This run uses the ASAP7 PDK with modified .lib files. The gates' delay, capacitance and power values were changed, so the results differ from those of the original ASAP7. The other PDK files (.lef, .gds, wire RC) are unchanged.

### config.mk
export PLATFORM = asap7
export DESIGN_NAME = axi_write_burst_master
export DESIGN_NICKNAME = d
export VERILOG_FILES = /design/src/rtl/axi_burst_pkg.sv /design/src/rtl/burst_addr_gen.sv /design/src/rtl/axi_write_burst_master.sv
export SDC_FILE = /design/constraint.sdc
export NUM_CORES = 1
export LEC_CHECK = 0
export ABC_AREA = 1
export BC_NLDM_LIB_FILES = /design/modified/asap7sc7p5t_AO_RVT_FF_nldm_211120.lib /design/modified/asap7sc7p5t_INVBUF_RVT_FF_nldm_220122.lib /design/modified/asap7sc7p5t_OA_RVT_FF_nldm_211120.lib /design/modified/asap7sc7p5t_SIMPLE_RVT_FF_nldm_211120.lib /design/modified/asap7sc7p5t_SEQ_RVT_FF_nldm_220123.lib
export BUFFER_PORTS_ARGS = -buffer_cell BUFx4_ASAP7_75t_R
export CAP_MARGIN = 20
export CORE_ASPECT_RATIO = 0.6
export CORE_UTILIZATION = 52
export CORNER = BC
export DETAILED_ROUTE_END_ITERATION = 12
export PLACE_DENSITY = 0.83
export SLEW_MARGIN = 20
export SYNTH_ARGS = -nofsm -noshare
export SYNTH_HDL_FRONTEND = slang
export SYNTH_SLANG_ARGS = --single-unit
export TNS_END_PERCENT = 10
### constraint.sdc
# times in ps, capacitances in fF
create_clock -name aclk -period 150 [get_ports aclk]
set_input_delay 15 -clock aclk [delete_from_list [all_inputs] [get_ports aclk]]
set_output_delay 15 -clock aclk [all_outputs]
set_load 2 [all_outputs]
### src/rtl/axi_burst_pkg.sv
// Shared definitions for the AXI write-burst master: FSM state encoding,
// AXI protocol constants and the awsize helper.
package axi_burst_pkg;

  typedef enum logic [1:0] {
    ST_IDLE = 2'd0,
    ST_ADDR = 2'd1,
    ST_DATA = 2'd2,
    ST_RESP = 2'd3
  } state_e;

  localparam logic [1:0] AXI_BURST_INCR = 2'b01;
  localparam logic [1:0] AXI_RESP_OKAY  = 2'b00;

  // awsize encodes log2 of the bytes per beat
  function automatic logic [2:0] calc_awsize(input int data_width);
    int          nbytes;
    logic [2:0]  sz;
    nbytes = data_width / 8;
    sz     = 3'd0;
    for (int i = 0; i < 8; i++) begin
      if ((1 << i) == nbytes) sz = 3'(i);
    end
    return sz;
  endfunction

endpackage

### src/rtl/burst_addr_gen.sv
// Burst start-address generator: walks a circular region in fixed steps,
// wrapping back to the base address at the end of the ring.
module burst_addr_gen #(
  parameter int     ADDR_WIDTH   = 32,
  parameter longint BASE_ADDR    = 0,
  parameter longint REGION_BYTES = 4096,
  parameter longint STEP_BYTES   = 64
) (
  input  logic                  aclk,
  input  logic                  areset,
  input  logic                  advance,
  output logic [ADDR_WIDTH-1:0] addr
);

  localparam logic [ADDR_WIDTH-1:0] BASE     = ADDR_WIDTH'(BASE_ADDR);
  localparam logic [ADDR_WIDTH-1:0] END_ADDR = ADDR_WIDTH'(BASE_ADDR + REGION_BYTES);
  localparam logic [ADDR_WIDTH-1:0] STEP     = ADDR_WIDTH'(STEP_BYTES);

  logic [ADDR_WIDTH-1:0] addr_q;
  logic [ADDR_WIDTH-1:0] addr_inc;

  assign addr_inc = addr_q + STEP;

  always_ff @(posedge aclk) begin
    if (areset) begin
      addr_q <= BASE;
    end else if (advance) begin
      addr_q <= (addr_inc == END_ADDR) ? BASE : addr_inc;
    end
  end

  assign addr = addr_q;

endmodule

### src/rtl/axi_write_burst_master.sv
// AXI-Stream to AXI4 write-burst master: one outstanding fixed-length INCR
// burst at a time into a ring region. Optional macro: AXIWM_RESP_CHECK_EN.
module axi_write_burst_master
  import axi_burst_pkg::*;
#(
  parameter int     DATA_WIDTH   = 32,
  parameter int     ADDR_WIDTH   = 32,
  parameter int     BURST_LEN    = 16,
  parameter longint BASE_ADDR    = 0,
  parameter longint REGION_BYTES = 4096
) (
  input  logic                    aclk,
  input  logic                    areset,
  input  logic [DATA_WIDTH-1:0]   s_axis_tdata,
  input  logic                    s_axis_tvalid,
  output logic                    s_axis_tready,
  output logic [ADDR_WIDTH-1:0]   awaddr,
  output logic [ADDR_WIDTH/4-1:0] awlen,
  output logic [2:0]              awsize,
  output logic [1:0]              awburst,
  output logic                    awvalid,
  input  logic                    awready,
  output logic [DATA_WIDTH-1:0]   wdata,
  output logic [DATA_WIDTH/8-1:0] wstrb,
  output logic                    wlast,
  output logic                    wvalid,
  input  logic                    wready,
  input  logic [1:0]              bresp,
  input  logic                    bvalid,
  output logic                    bready,
  output logic [15:0]             burst_count,
  output logic                    busy,
  output logic                    resp_err
);

  localparam int     BEAT_W     = (BURST_LEN > 1) ? $clog2(BURST_LEN) : 1;
  localparam int     LEN_W      = ADDR_WIDTH / 4;
  localparam longint STEP_BYTES = longint'(BURST_LEN) * DATA_WIDTH / 8;
  localparam logic [BEAT_W-1:0] LAST_BEAT = BEAT_W'(BURST_LEN - 1);

  state_e            state_q;
  state_e            state_d;
  logic [BEAT_W-1:0] beat_cnt;
  logic [15:0]       burst_cnt_q;
  logic              in_data;
  logic              aw_hs;
  logic              w_hs;
  logic              b_hs;

  // AW/W/B channel drive: W is a combinational pass-through of the stream
  assign in_data       = (state_q == ST_DATA);
  assign awvalid       = (state_q == ST_ADDR);
  assign wvalid        = in_data && s_axis_tvalid;
  assign s_axis_tready = in_data && wready;
  assign wdata         = s_axis_tdata;
  assign wlast         = in_data && (beat_cnt == LAST_BEAT);
  assign bready        = (state_q == ST_RESP);
  assign busy          = (state_q != ST_IDLE);

  assign awlen   = LEN_W'(BURST_LEN - 1);
  assign awsize  = calc_awsize(DATA_WIDTH);
  assign awburst = AXI_BURST_INCR;
  assign wstrb   = '1;

  assign aw_hs = awvalid && awready;
  assign w_hs  = wvalid && wready;
  assign b_hs  = bready && bvalid;

  always_comb begin
    state_d = state_q;
    unique case (state_q)
      ST_IDLE: if (s_axis_tvalid) state_d = ST_ADDR;
      ST_ADDR: if (aw_hs)         state_d = ST_DATA;
      ST_DATA: if (w_hs && wlast) state_d = ST_RESP;
      ST_RESP: if (b_hs)          state_d = ST_IDLE;
      default:                    state_d = ST_IDLE;
    endcase
  end

  always_ff @(posedge aclk) begin
    if (areset) begin
      state_q     <= ST_IDLE;
      beat_cnt    <= '0;
      burst_cnt_q <= '0;
    end else begin
      state_q <= state_d;
      if (aw_hs) begin
        beat_cnt <= '0;
      end else if (w_hs) begin
        beat_cnt <= beat_cnt + 1'b1;
      end
      if (b_hs) burst_cnt_q <= burst_cnt_q + 16'd1;
    end
  end

  assign burst_count = burst_cnt_q;

  burst_addr_gen #(
    .ADDR_WIDTH  (ADDR_WIDTH),
    .BASE_ADDR   (BASE_ADDR),
    .REGION_BYTES(REGION_BYTES),
    .STEP_BYTES  (STEP_BYTES)
  ) u_addr_gen (
    .aclk   (aclk),
    .areset (areset),
    .advance(b_hs),
    .addr   (awaddr)
  );

`ifdef AXIWM_RESP_CHECK_EN
  logic        resp_err_q;
  logic [15:0] dbg_err_cnt_q;

  // Sticky error flag plus a saturating debug count of bad responses
  always_ff @(posedge aclk) begin
    if (areset) begin
      resp_err_q    <= 1'b0;
      dbg_err_cnt_q <= '0;
    end else if (b_hs && (bresp != AXI_RESP_OKAY)) begin
      resp_err_q <= 1'b1;
      if (dbg_err_cnt_q != 16'hFFFF) dbg_err_cnt_q <= dbg_err_cnt_q + 16'd1;
    end
  end

  assign resp_err = resp_err_q;
`else
  logic unused_bresp;
  assign unused_bresp = ^bresp;
  assign resp_err     = 1'b0;
`endif

endmodule

### asap7_excerpts/config.mk
# Some lines of asap7/config.mk
# A value set with ?= is a default, which the design's own settings replace.
export DONT_USE_CELLS          = *x1p*_ASAP7* *xp*_ASAP7*
export DONT_USE_CELLS          += SDF* ICG*
export IO_PLACER_H             ?= M4
export IO_PLACER_V             ?= M5
export PLACE_DENSITY ?= 0.60
export MIN_ROUTING_LAYER       ?= M2
export MIN_CLK_ROUTING_LAYER   ?= M4
export MAX_ROUTING_LAYER       ?= M7
### asap7_excerpts/tech.lef
# Some lines of asap7/lef/asap7_tech_1x_201209.lef
LAYER M2
  TYPE ROUTING ;
  DIRECTION HORIZONTAL ;
  WIDTH 0.018 ;
  PITCH 0.045 0.036 ;
END M2
LAYER M3
  TYPE ROUTING ;
  DIRECTION VERTICAL ;
  PITCH 0.036 ;
  WIDTH 0.018 ;
END M3
LAYER M4
  TYPE ROUTING ;
  DIRECTION HORIZONTAL ;
  PITCH 0.048 ;
  WIDTH 0.024 ;
END M4
LAYER M5
  TYPE ROUTING ;
  DIRECTION VERTICAL ;
  PITCH 0.048 ;
  WIDTH 0.024 ;
END M5
LAYER M6
  TYPE ROUTING ;
  DIRECTION HORIZONTAL ;
  PITCH 0.064 ;
  WIDTH 0.032 ;
END M6
LAYER M7
  TYPE ROUTING ;
  DIRECTION VERTICAL ;
  PITCH 0.064 ;
  WIDTH 0.032 ;
  TYPE ROUTING ;
  DIRECTION VERTICAL ;
END M7
# Some lines of asap7/lef/asap7sc7p5t_28_R_1x_220121a.lef
SITE asap7sc7p5t
  CLASS CORE ;
  SIZE 0.054 BY 0.270 ;
END asap7sc7p5t
### asap7_excerpts/setRC.tcl
# Some lines of asap7/setRC.tcl
# Resistance in kohm and capacitance in fF, per um of wire. Final timing uses extracted values instead.
set_layer_rc -layer M2 -resistance 4.62311E-02 -capacitance 1.84542E-01
set_layer_rc -layer M3 -resistance 3.63251E-02 -capacitance 1.53955E-01
set_layer_rc -layer M4 -resistance 2.03083E-02 -capacitance 1.89434E-01
set_layer_rc -layer M5 -resistance 1.93005E-02 -capacitance 1.71593E-01
set_layer_rc -layer M6 -resistance 1.18619E-02 -capacitance 1.76146E-01
set_layer_rc -layer M7 -resistance 1.25311E-02 -capacitance 1.47030E-01
set_wire_rc -signal -resistance 3.23151E-02 -capacitance 1.73323E-01
set_wire_rc -clock -resistance 5.13971E-02 -capacitance 1.44549E-01
### asap7_excerpts/modified/cells.lib
/* Modified .lib (not the original ASAP7 values) */
/* An excerpt, not the whole library; the values are the modified ones that the flow read. Cells:
   for some kinds of gate, the type with the most total area after synthesis. Some cells of the
   worst setup path after synthesis are included. Delay tables are given for some arcs of that path,
   cut to the rows and columns near its slews and loads. Further tables are examples, with their
   first few index points only. Units and nominal conditions, the same in each file, are given once.
   Other cells, attributes and tables are omitted. */
/* /design/modified/asap7sc7p5t_AO_RVT_FF_nldm_211120.lib (modified) */
library (asap7sc7p5t_AO_RVT_FF_nldm_211120) {
  delay_model : table_lookup;
  capacitive_load_unit (1,ff);
  leakage_power_unit : "1pW";
  time_unit : "1ps";
  voltage_unit : "1V";
  nom_voltage : 0.77;
  lu_table_template (delay_template_7x7_x1) {
    variable_1 : input_net_transition;
    variable_2 : total_output_net_capacitance;
  }
  cell (AOI21x1_ASAP7_75t_R) {
    area : 0.11664;
    leakage_power () {
      value : 67.8658;
    }
    pin (Y) {
      direction : output;
      function : "(!A1 * !B) + (!A2 * !B)";
      timing () {
        related_pin : "A2";
        timing_sense : negative_unate;
        timing_type : combinational;
        cell_rise (delay_template_7x7_x1) {
          index_1 ("5, 10");
          index_2 ("0.36, 0.72");
          values ( \
            "4.23619, 4.84861", \
            "4.96995, 5.61629" \
          );
        }
      }
    }
    pin (A1) {
      direction : input;
      capacitance : 0.967036;
    }
    pin (A2) {
      direction : input;
      capacitance : 0.850021;
    }
    pin (B) {
      direction : input;
      capacitance : 0.968464;
    }
  }
}
/* /design/modified/asap7sc7p5t_INVBUF_RVT_FF_nldm_220122.lib (modified) */
library (asap7sc7p5t_INVBUF_RVT_FF_nldm_211120) {
  lu_table_template (delay_template_7x7_x1) {
    variable_1 : input_net_transition;
    variable_2 : total_output_net_capacitance;
  }
  power_lut_template (power_template_7x7_x1) {
    variable_1 : input_transition_time;
    variable_2 : total_output_net_capacitance;
  }
  cell (BUFx2_ASAP7_75t_R) {
    area : 0.0729;
    leakage_power () {
      value : 54.7965;
    }
    pin (Y) {
      direction : output;
      function : "A";
      timing () {
        related_pin : "A";
        timing_sense : positive_unate;
        timing_type : combinational;
        cell_rise (delay_template_7x7_x1) {
          index_1 ("5, 10");
          index_2 ("1.44, 2.88");
          values ( \
            "15.1429, 17.872", \
            "16.9625, 19.6846" \
          );
        }
      }
      internal_power () {
        related_pin : "A";
        rise_power (power_template_7x7_x1) {
          index_1 ("5, 10");
          index_2 ("1.44, 2.88, 5.76");
          values ( \
            "0.200523, 0.209674, 0.219387", \
            "0.194521, 0.202489, 0.211735" \
          );
        }
      }
    }
    pin (A) {
      direction : input;
      capacitance : 0.640517;
    }
  }
  cell (INVx1_ASAP7_75t_R) {
    area : 0.04374;
    leakage_power () {
      value : 34.5732;
    }
    pin (Y) {
      direction : output;
      function : "!A";
    }
    pin (A) {
      direction : input;
      capacitance : 0.663205;
    }
  }
  cell (INVx4_ASAP7_75t_R) {
    area : 0.08748;
    pin (Y) {
      direction : output;
      function : "!A";
      timing () {
        related_pin : "A";
        timing_sense : negative_unate;
        timing_type : combinational;
        cell_fall (delay_template_7x7_x1) {
          index_1 ("20, 40");
          index_2 ("2.88, 5.76, 11.52");
          values ( \
            "6.9875, 9.74549, 13.9943", \
            "8.74301, 12.4688, 18.139" \
          );
        }
      }
    }
    pin (A) {
      direction : input;
      capacitance : 2.5155;
    }
  }
}
/* /design/modified/asap7sc7p5t_OA_RVT_FF_nldm_211120.lib (modified) */
library (asap7sc7p5t_OA_RVT_FF_nldm_211120) {
  lu_table_template (delay_template_7x7_x1) {
    variable_1 : input_net_transition;
    variable_2 : total_output_net_capacitance;
  }
  cell (OA21x2_ASAP7_75t_R) {
    area : 0.10206;
    leakage_power () {
      value : 114.841;
    }
    pin (Y) {
      direction : output;
      function : "(A1 * B) + (A2 * B)";
    }
    pin (A1) {
      direction : input;
      capacitance : 0.587439;
    }
    pin (A2) {
      direction : input;
      capacitance : 0.616065;
    }
    pin (B) {
      direction : input;
      capacitance : 0.604505;
    }
  }
  cell (OAI21x1_ASAP7_75t_R) {
    area : 0.11664;
    pin (Y) {
      direction : output;
      function : "(!A1 * !A2) + (!B)";
      timing () {
        related_pin : "A1";
        timing_sense : negative_unate;
        timing_type : combinational;
        cell_rise (delay_template_7x7_x1) {
          index_1 ("10, 20, 40");
          index_2 ("0.72, 1.44");
          values ( \
            "5.6603, 6.82955", \
            "7.21798, 8.66419", \
            "9.33608, 11.2172" \
          );
        }
      }
    }
    pin (A1) {
      direction : input;
      capacitance : 1.17725;
    }
    pin (A2) {
      direction : input;
      capacitance : 1.02497;
    }
    pin (B) {
      direction : input;
      capacitance : 1.30995;
    }
  }
}
/* /design/modified/asap7sc7p5t_SIMPLE_RVT_FF_nldm_211120.lib (modified) */
library (asap7sc7p5t_SIMPLE_RVT_FF_nldm_250407) {
  lu_table_template (delay_template_7x7) {
    variable_1 : input_net_transition;
    variable_2 : total_output_net_capacitance;
  }
  power_lut_template (power_template_7x7) {
    variable_1 : input_transition_time;
    variable_2 : total_output_net_capacitance;
  }
  cell (AND3x1_ASAP7_75t_R) {
    area : 0.08748;
    cell_leakage_power : 78.6684;
    leakage_power () {
      value : 78.6684;
    }
    pin (Y) {
      direction : output;
      function : "(A * B * C)";
      timing () {
        related_pin : "A";
        timing_sense : positive_unate;
        timing_type : combinational;
        cell_rise (delay_template_7x7) {
          index_1 ("5, 10, 20");
          index_2 ("0.72, 1.44, 2.88");
          values ( \
            "11.8655, 13.7939, 17.0868", \
            "12.8114, 14.7291, 18.0169", \
            "14.6865, 16.6143, 19.9124" \
          );
        }
      }
    }
    pin (A) {
      direction : input;
      capacitance : 0.54879;
    }
    pin (B) {
      direction : input;
      capacitance : 0.514455;
    }
    pin (C) {
      direction : input;
      capacitance : 0.54215;
    }
  }
  cell (NAND2x1_ASAP7_75t_R) {
    area : 0.08748;
    cell_leakage_power : 70.1019;
    leakage_power () {
      value : 70.1019;
    }
    pin (Y) {
      direction : output;
      function : "(!A) + (!B)";
      timing () {
        related_pin : "A";
        timing_sense : negative_unate;
        timing_type : combinational;
        cell_rise (delay_template_7x7) {
          index_1 ("5, 10, 20, 40");
          index_2 ("0.72, 1.44, 2.88, 5.76");
          values ( \
            "4.96316, 6.24461, 8.73555, 13.6289", \
            "6.01215, 7.30125, 9.80915, 14.7205", \
            "7.86835, 9.40218, 12.009, 16.9292", \
            "10.5552, 12.5265, 15.923, 21.4336" \
          );
        }
      }
    }
    pin (A) {
      direction : input;
      capacitance : 1.1653;
    }
    pin (B) {
      direction : input;
      capacitance : 1.16699;
    }
  }
  cell (NOR2x1_ASAP7_75t_R) {
    area : 0.08748;
    cell_leakage_power : 35.7809;
    leakage_power () {
      value : 35.7809;
    }
    pin (Y) {
      direction : output;
      function : "(!A * !B)";
      timing () {
        related_pin : "A";
        timing_sense : negative_unate;
        timing_type : combinational;
        cell_fall (delay_template_7x7) {
          index_1 ("5, 10");
          index_2 ("0.72, 1.44, 2.88, 5.76, 11.52");
          values ( \
            "4.66758, 5.86311, 8.17025, 12.6952, 21.6685", \
            "5.67798, 6.88532, 9.2062, 13.7501, 22.7306" \
          );
        }
      }
      internal_power () {
        related_pin : "B";
        rise_power (power_template_7x7) {
          index_1 ("5, 10, 20");
          index_2 ("0.72, 1.44, 2.88");
          values ( \
            "0.442911, 0.453146, 0.461379", \
            "0.43153, 0.440019, 0.451205", \
            "0.429519, 0.433826, 0.44096" \
          );
        }
      }
    }
    pin (A) {
      direction : input;
      capacitance : 0.936918;
    }
    pin (B) {
      direction : input;
      capacitance : 0.949603;
    }
  }
  cell (TIEHIx1_ASAP7_75t_R) {
    area : 0.04374;
    cell_leakage_power : 0.648635;
    leakage_power () {
      value : 0.648635;
    }
    pin (H) {
      direction : output;
      function : "1";
    }
  }
  cell (XOR2x2_ASAP7_75t_R) {
    area : 0.16038;
    cell_leakage_power : 182.955;
    leakage_power () {
      value : 182.955;
    }
    pin (Y) {
      direction : output;
      function : "(A * !B) + (!A * B)";
      timing () {
        related_pin : "A";
        timing_sense : non_unate;
        timing_type : combinational;
        cell_rise (delay_template_7x7) {
          index_1 ("5, 10, 20");
          index_2 ("1.44, 2.88, 5.76");
          values ( \
            "23.9403, 26.6197, 31.1807", \
            "25.461, 28.1447, 32.7048", \
            "28.1058, 30.7917, 35.3546" \
          );
        }
      }
    }
    pin (A) {
      direction : input;
      capacitance : 0.806619;
    }
    pin (B) {
      direction : input;
      capacitance : 0.876209;
    }
  }
}
/* /design/modified/asap7sc7p5t_SEQ_RVT_FF_nldm_220123.lib (modified) */
library (asap7sc7p5t_SEQ_RVT_FF_nldm_220123) {
  lu_table_template (delay_template_7x7) {
    variable_1 : input_net_transition;
    variable_2 : total_output_net_capacitance;
  }
  power_lut_template (passive_power_template_7x1) {
    variable_1 : input_transition_time;
  }
  cell (DFFHQNx1_ASAP7_75t_R) {
    area : 0.2916;
    leakage_power () {
      value : 119.051;
    }
    pin (QN) {
      direction : output;
      function : "IQN";
      timing () {
        related_pin : "CLK";
        timing_sense : non_unate;
        timing_type : rising_edge;
        cell_rise (delay_template_7x7) {
          index_1 ("5, 10");
          index_2 ("5.76, 11.52");
          values ( \
            "41.8361, 54.7623", \
            "43.0995, 56.0364" \
          );
        }
      }
    }
    pin (CLK) {
      direction : input;
      capacitance : 0.50113;
      internal_power () {
        when : "(!D * !QN)";
        fall_power (passive_power_template_7x1) {
          index_1 ("5, 10");
          values ( \
            "0.58395, 0.579237" \
          );
        }
      }
    }
    pin (D) {
      direction : input;
      capacitance : 0.596496;
    }
    ff (IQN,IQNN) {
      clocked_on : "CLK";
      next_state : "!D";
    }
  }
}
(results with the modified .lib)
== Word-level counts from Yosys, hierarchy flattened ==
Index checks and enable logic that the tools add are counted.

* Equal/unequal tests: 9
* Mux-type cells: 6
* Reductions and logical operators: 11
* Add/subtract/negate cells: 3

{| class="wikitable"
|+ Operator list
! operator !! count
|-
| 32-bit by 7-bit adder with 32-bit output (second input constant) || 1
|-
| 32-bit by 13-bit equality test with 1-bit output (second input constant) || 1
|-
| 32-bit 2-to-1 mux || 1
|-
| 16-bit by 1-bit adder with 16-bit output (second input constant) || 1
|-
| 2-bit 2-to-1 mux || 4
|-
| 2-bit case mux with 4 select lines || 1
|-
| 1-bit logical AND || 7
|-
| 2-bit by 1-bit inequality test with 1-bit output (second input constant) || 3
|-
| 4-bit by 1-bit adder with 4-bit output (second input constant) || 1
|-
| 2-bit equality test (second input constant) || 2
|-
| 4-bit equality test (second input constant) || 1
|-
| 4-bit AND reduction || 1
|-
| 2-bit by 1-bit equality test with 1-bit output (second input constant) || 1
|-
| 2-bit zero test || 1
|-
| 2-bit inequality test (second input constant) || 1
|-
| 2-bit nonzero test || 1
|-
| 2-bit OR reduction || 1
|}

* Word-level logic and storage cells: 33
* Output and inout bits: 104
* Bits of input ports: 40
* Bits in registers: 54

== Depth between registers and ports, before layout ==
* Depth after elaboration: 6
* Gate-level depth with buffers: 12
* Gate-level depth less buffers: 12

== Cells and area by module ==
Synthesis repeated with hierarchy kept, for this count alone.

* Cell total of the unflattened synthesis: 474
* Area total of the unflattened synthesis: 52.094 um^2

{| class="wikitable"
|+ By module, submodules not included
! module !! instances !! seq. area each (um^2) !! area each (um^2) !! cells an instance
|-
| burst_addr_gen || 1 || 7.582 || 29.831 || 270
|-
| axi_write_burst_master || 1 || 6.415 || 22.264 || 204
|}

== Worst setup path after synthesis ==
No wires, ideal clock.

* Path type: register -> register
* Start point: register u_addr_gen.addr_q[12], in the netlist u_addr_gen.addr[12]
* End point: register u_addr_gen.addr_q[12], in the netlist u_addr_gen.addr[12]
* Stages on the path, launching flop included: 11
* Buffers on the path: 0
* Data required time: 137.6 ps
* Period minus slack after synthesis: 136.9 ps
* Path slack: 13.1 ps
* Library setup time: 12.4 ps
* Data arrival time: 124.5 ps
* Cells stage by stage: DFFHQNx1 INVx4 NAND2x1 NOR2x1 NAND2x1 NOR2x1 OAI21x1 NOR2x1 NAND2x1 OAI21x1 AOI21x1

* Cells in the longest elaborated chain, start to end: 3

{| class="wikitable"
|+ RTL lines
! item !! RTL line !! RTL
|-
| start, declared || burst_addr_gen.sv:19 || <nowiki>logic [ADDR_WIDTH-1:0] addr_q;</nowiki>
|-
| start signal, assigned || burst_addr_gen.sv:28 || <nowiki>addr_q <= (addr_inc == END_ADDR) ? BASE : addr_inc;</nowiki>
|-
| 32-bit by 7-bit adder with 32-bit output * || burst_addr_gen.sv:22 || <nowiki>assign addr_inc = addr_q + STEP;</nowiki>
|-
| 32-bit by 13-bit equality test with 1-bit output || burst_addr_gen.sv:28 ||
|-
| 32-bit 2-to-1 mux * || burst_addr_gen.sv:28 ||
|}

Mark *: on every way between the ends. The rest lies on a longest branch, timed or not.
A chain may end at the register's enable or synchronous reset.

== Worst setup path after layout ==
* Start point: register state_q[0]
* End point: output wlast

* Cells in the longest elaborated chain, start to end: 2

{| class="wikitable"
|+ RTL lines
! item !! RTL line !! RTL
|-
| start, declared || axi_write_burst_master.sv:41 || <nowiki>state_e state_q;</nowiki>
|-
| start signal, assigned || axi_write_burst_master.sv:86 || <nowiki>state_q <= state_d;</nowiki>
|-
| 2-bit equality test || axi_write_burst_master.sv:51 || <nowiki>assign in_data = (state_q == ST_DATA);</nowiki>
|-
| 1-bit logical AND || axi_write_burst_master.sv:56 || <nowiki>assign wlast = in_data && (beat_cnt == LAST_BEAT);</nowiki>
|-
| end, declared || axi_write_burst_master.sv:25 || <nowiki>output logic wlast,</nowiki>
|}

No other way between the ends.

== Cells and area after synthesis, for the excerpt's cell types ==
{| class="wikitable"
|+ Instances and area
! library cell !! count !! area of all instances (um^2)
|-
| DFFHQNx1 || 48 || 13.997
|-
| NOR2x1 || 70 || 6.124
|-
| BUFx2 || 62 || 4.520
|-
| NAND2x1 || 51 || 4.461
|-
| AOI21x1 || 29 || 3.383
|-
| OA21x2 || 31 || 3.164
|-
| INVx1 || 65 || 2.843
|-
| OAI21x1 || 18 || 2.100
|-
| AND3x1 || 19 || 1.662
|-
| XOR2x2 || 2 || 0.321
|-
| INVx4 || 1 || 0.087
|-
| TIEHIx1 || 1 || 0.044
|-
| other types (18) || 73 || 8.354
|-
| total || 470 || 51.059
|}

== Slew, load and delay along the worst setup path after synthesis ==
No wires, ideal clock.

* Path type: register -> register
* Launch clock arrival: 0.0 ps

{| class="wikitable"
|+ Arcs
! library cell !! timing arc !! edge in and out !! input transition (ps) !! output load (fF) !! cell delay (ps) !! output arrival (ps)
|-
| DFFHQNx1 || CLK -> QN || rise -> rise || 0.0 || 6.64 || 42.5 || 42.5
|-
| INVx4 || A -> Y || rise -> fall || 38.0 || 3.62 || 9.5 || 52.0
|-
| NAND2x1 || A -> Y || fall -> rise || 12.0 || 1.45 || 7.7 || 59.8
|-
| NOR2x1 || A -> Y || rise -> fall || 9.4 || 8.17 || 17.4 || 77.2
|-
| NAND2x1 || A -> Y || fall -> rise || 29.7 || 1.97 || 12.0 || 89.2
|-
| NOR2x1 || B -> Y || rise -> fall || 13.9 || 2.33 || 8.2 || 97.4
|-
| OAI21x1 || A1 -> Y || fall -> rise || 11.9 || 0.91 || 6.3 || 103.7
|-
| NOR2x1 || A -> Y || rise -> fall || 7.8 || 1.13 || 5.9 || 109.6
|-
| NAND2x1 || A -> Y || fall -> rise || 6.9 || 1.18 || 6.2 || 115.8
|-
| OAI21x1 || A1 -> Y || rise -> fall || 7.9 || 0.85 || 4.0 || 119.8
|-
| AOI21x1 || A2 -> Y || fall -> rise || 5.4 || 0.60 || 4.7 || 124.5
|}

* Data arrival time: 124.5 ps
* Data required time: 137.6 ps
* Path slack: 13.1 ps

(results with the modified .lib)
==> flow_summary.yaml <==
layout:
  final_cells: 562
  seqCellArea_sq_um: 14.1
  final_area_sq_um: 57.4
  area_growth_pct: 12.5
  antennaDiodeCount: 0
  multi_input_area_sq_um: 28.4
  final_nets: 545
  fillCellCount: 537
  drive_above_1_share_pct: 34.0
logic_synthesis:
  ys.flop_type: "DFFHQNx1"
  synth_top_cell_by_area: "DFFHQNx1"
  synth-simple-area-share_pct: 32.1
  synth-adder-area-share_pct: 0
  syn_inst: 470
  synthTopCellsByArea: "DFFHQNx1, NOR2x1, BUFx2"
  postSynthAreaPerCell_sq_um: 0.109
  synth_top_area_share_pct: 27.4
  synth_comb_area_leader: "simple AND/OR/NAND/NOR gates"
  yosysMostFrequentCell: "NOR2x1"
  ys_ff_latch: 48
  synth_xor_area_share_pct: 0.628
  synthTopCellsByCount: "NOR2x1, INVx1, BUFx2"
  yosys_warnings: 1
  synth_compound_area_share_pct: 22.9
  yosysUniqueCellTypes: 30
  ys_async_sr_fraction_pct: 0
  netlist_area_sq_um: 51.1
  synth.yosys.seq_area_share_pct: 27.4
placed_design:
  placed_cells: 542
  place_hpwl_microns: 800
  port_buffers: 53
  place_congestion: 0.554
  placed_cell_area_sq_um: 54.5
route:
  routed_wl_microns: 1010
  num_vias: 3773
  wire_per_inst_microns: 1.80
  drtAntennaViolNets: 0
  drt-initial-drc-count: 47
  drtPass1Iterations: 2
  drt-m2-wl_microns: 416
  via_per_inst: 6.71
  route.m3.wl_microns: 408
  dr_wl_m4_microns: 141
  drc: 0
cts:
  cts_tree: "done"
  clk_latency_ps: 53
  cts_buffers: 5
  clkSinkCount: 48
  h-tree-depth: 2
  clk_root_buffer_cell: "BUFx4"
  clockBufferDepth: 2
  clkSlewWorstSetupHoldPaths_ps: 24
critical_path:
  reg2reg_slack_ps: -4
  reg2reg_from: "state_q[1]"
  crit_path_top_delay_cell: "DFFHQNx1"
  worstPathRequired_ps: 135
  worstPathArrival_ps: 146
  crit_path_start_kind: "flip-flop"
  cp-startpoint: "state_q[0]"
  cp_cell_sequence: "BUFx6f, INVx3, NOR2x1, AND2x2, BUFx6f"
  crit_path_max_incr_delay_ps: 36
  crit_type: "flip-flop to output port"
  cpMostUsedCell: "BUFx6f"
  cp_max_fo: 5
  cp_top_family: "buffers and inverters"
  end_kind: "output port"
  worst-path-buf-inv: 3
floorplan:
  initial_core_util_pct: 53.0
  die_x_microns: 14.8
  design.core.area_sq_um: 96.3
  ios: 144
  dieArea_sq_um: 143
  rows: 28
  chipHeight_microns: 9.68
min_path:
  min_path_type: "primary input to flip-flop"
  min_from: "bvalid"
sta:
  hold_viol_final: 0
  grt_setup_unrepaired: "yes"
  tightest_slew_ps: 80.6
  clock.fmax_mhz: 6210
  setup-violations-final: 9
  finalMaxSlewViolations: 0
  post-route-period-util_pct: 107
  fin_ws_ps: -11.1
  slew_headroom_pct: 74.8
  period_needed_ps: 161
  skew_ps: 3.25
grt:
  m2_usage_pct: 21.8
  grt_max_degree: 29
  grt_pass1_wl_microns: 1610
  grt_util_m4_pct: 3.71
  track_usage_pct: 8.94
  busiest_layer: "M2"
  overflow: 0
  grt_pass1_vias: 3399
  use_m3_pct: 15.2
run_status:
  violations: "negative setup slack"
  outcome: "finished with violations"
job:
  maxCapViolations: 0
pwr:
  p_leak_nw: 32.5
  vdd_drop_max_mv: 5.82
  power_density_mw_per_mm2: 15200
-- kinds of logic after synthesis --
family                    Yosys count
AOI/OAI and AO/OA                 107
xor gates and xnor gates            2
buffers and inverters             138
DFF                                48
other                               2
and+or+nand+nor                   173
-- sequential cells by signal, indices dropped and copies added, names as in the netlist --
register         flops
burst_count         16
u_addr_gen.addr     26
state_q              2
beat_cnt             4
-- worst min-delay path, delay by kind of cell --
family                 cells  cell delay, ps
and+or+nand+nor            2              20
buffers and inverters      2              32
-- power breakdown --
| group | internal [W] | switching (W) | total (W) |
|---|---|---|---|
| Combinational | 0.0000560 | 0.0000707 | 0.000127 |
| Sequential | 0.000393 | 0.00000939 | 0.000403 |
| Clock | 0.000178 | 0.000163 | 0.000341 |
-- what timing repair did --
item	in CTS	in global routing
setup buffers	3	0
hold endpoints to repair	8	0
hold buffers	9	0
endpoints found under the setup margin	9	37
resized for setup	21	26
-- placed cells by master (no fill, tap or decap), types with 8 or more instances in the layout --
cell type | synthesis | final
NAND2x1 | 51 | 51
BUFx2 | 62 | 9
INVx2 | 5 | 23
BUFx4 | 0 | 50
BUFx6f | 3 | 8
OAI21x1 | 18 | 18
DFFHQNx1 | 48 | 43
NOR2x1 | 70 | 70
AO21x1 | 20 | 20
OA21x2 | 31 | 31
TIEHIx1 | 1 | 10
TIELOx1 | 1 | 14
INVx1 | 65 | 44
AND2x2 | 12 | 12
AOI21x1 | 29 | 29
NAND3x1 | 10 | 10
AND3x1 | 19 | 19
-- final timing paths --
| check | cells past startpoint | end |
|---|---|---|
| setup / recovery | 5 | wlast |
| hold / removal | 4 | u_addr_gen.addr[6] |
| setup reg to reg | 7 | burst_count[8] |
| hold reg to reg | 1 | burst_count[9] |
-- routing by layer --
layer,share of wire (%),up-vias
M2,41,1930
M1,-,1474
M5,4.5,20
M3,40,255
M7,0,-
M4,14,94
M6,0.20,0
-- metrics by stage --
| step | util, % | setup slack [ps] | hold slack [ps] | TNS (ps) | power (W) |
|---|---|---|---|---|---|
| final | 59.6 | -11.1 | 3.91 | -46.2 | 0.000871 |
| after global routing | 59.6 | -17.2 | 1.97 | -88.8 | 0.000895 |
| after CTS | 59.2 | -10.8 | 2.64 | -35.5 | 0.000870 |
| after detailed placement | 56.6 | 3.87 | 30.0 | 0 | 0.000525 |
| after global placement | 56.6 | 5.81 | 29.8 | 0 | 0.000524 |
| after floorplan | - | 13.1 | 20.9 | 0 | 0.000532 |
-- area by class of cell --
type	count	area share (%)
clock buffers	8	2.01
inverters	71	6.22
flip-flops and latches	48	24.5
multi-input cells	282	49.5
repair buffers	73	13.1
well taps	56	2.84
tie cells	24	1.83
Power figures use the tool's default switching activity.
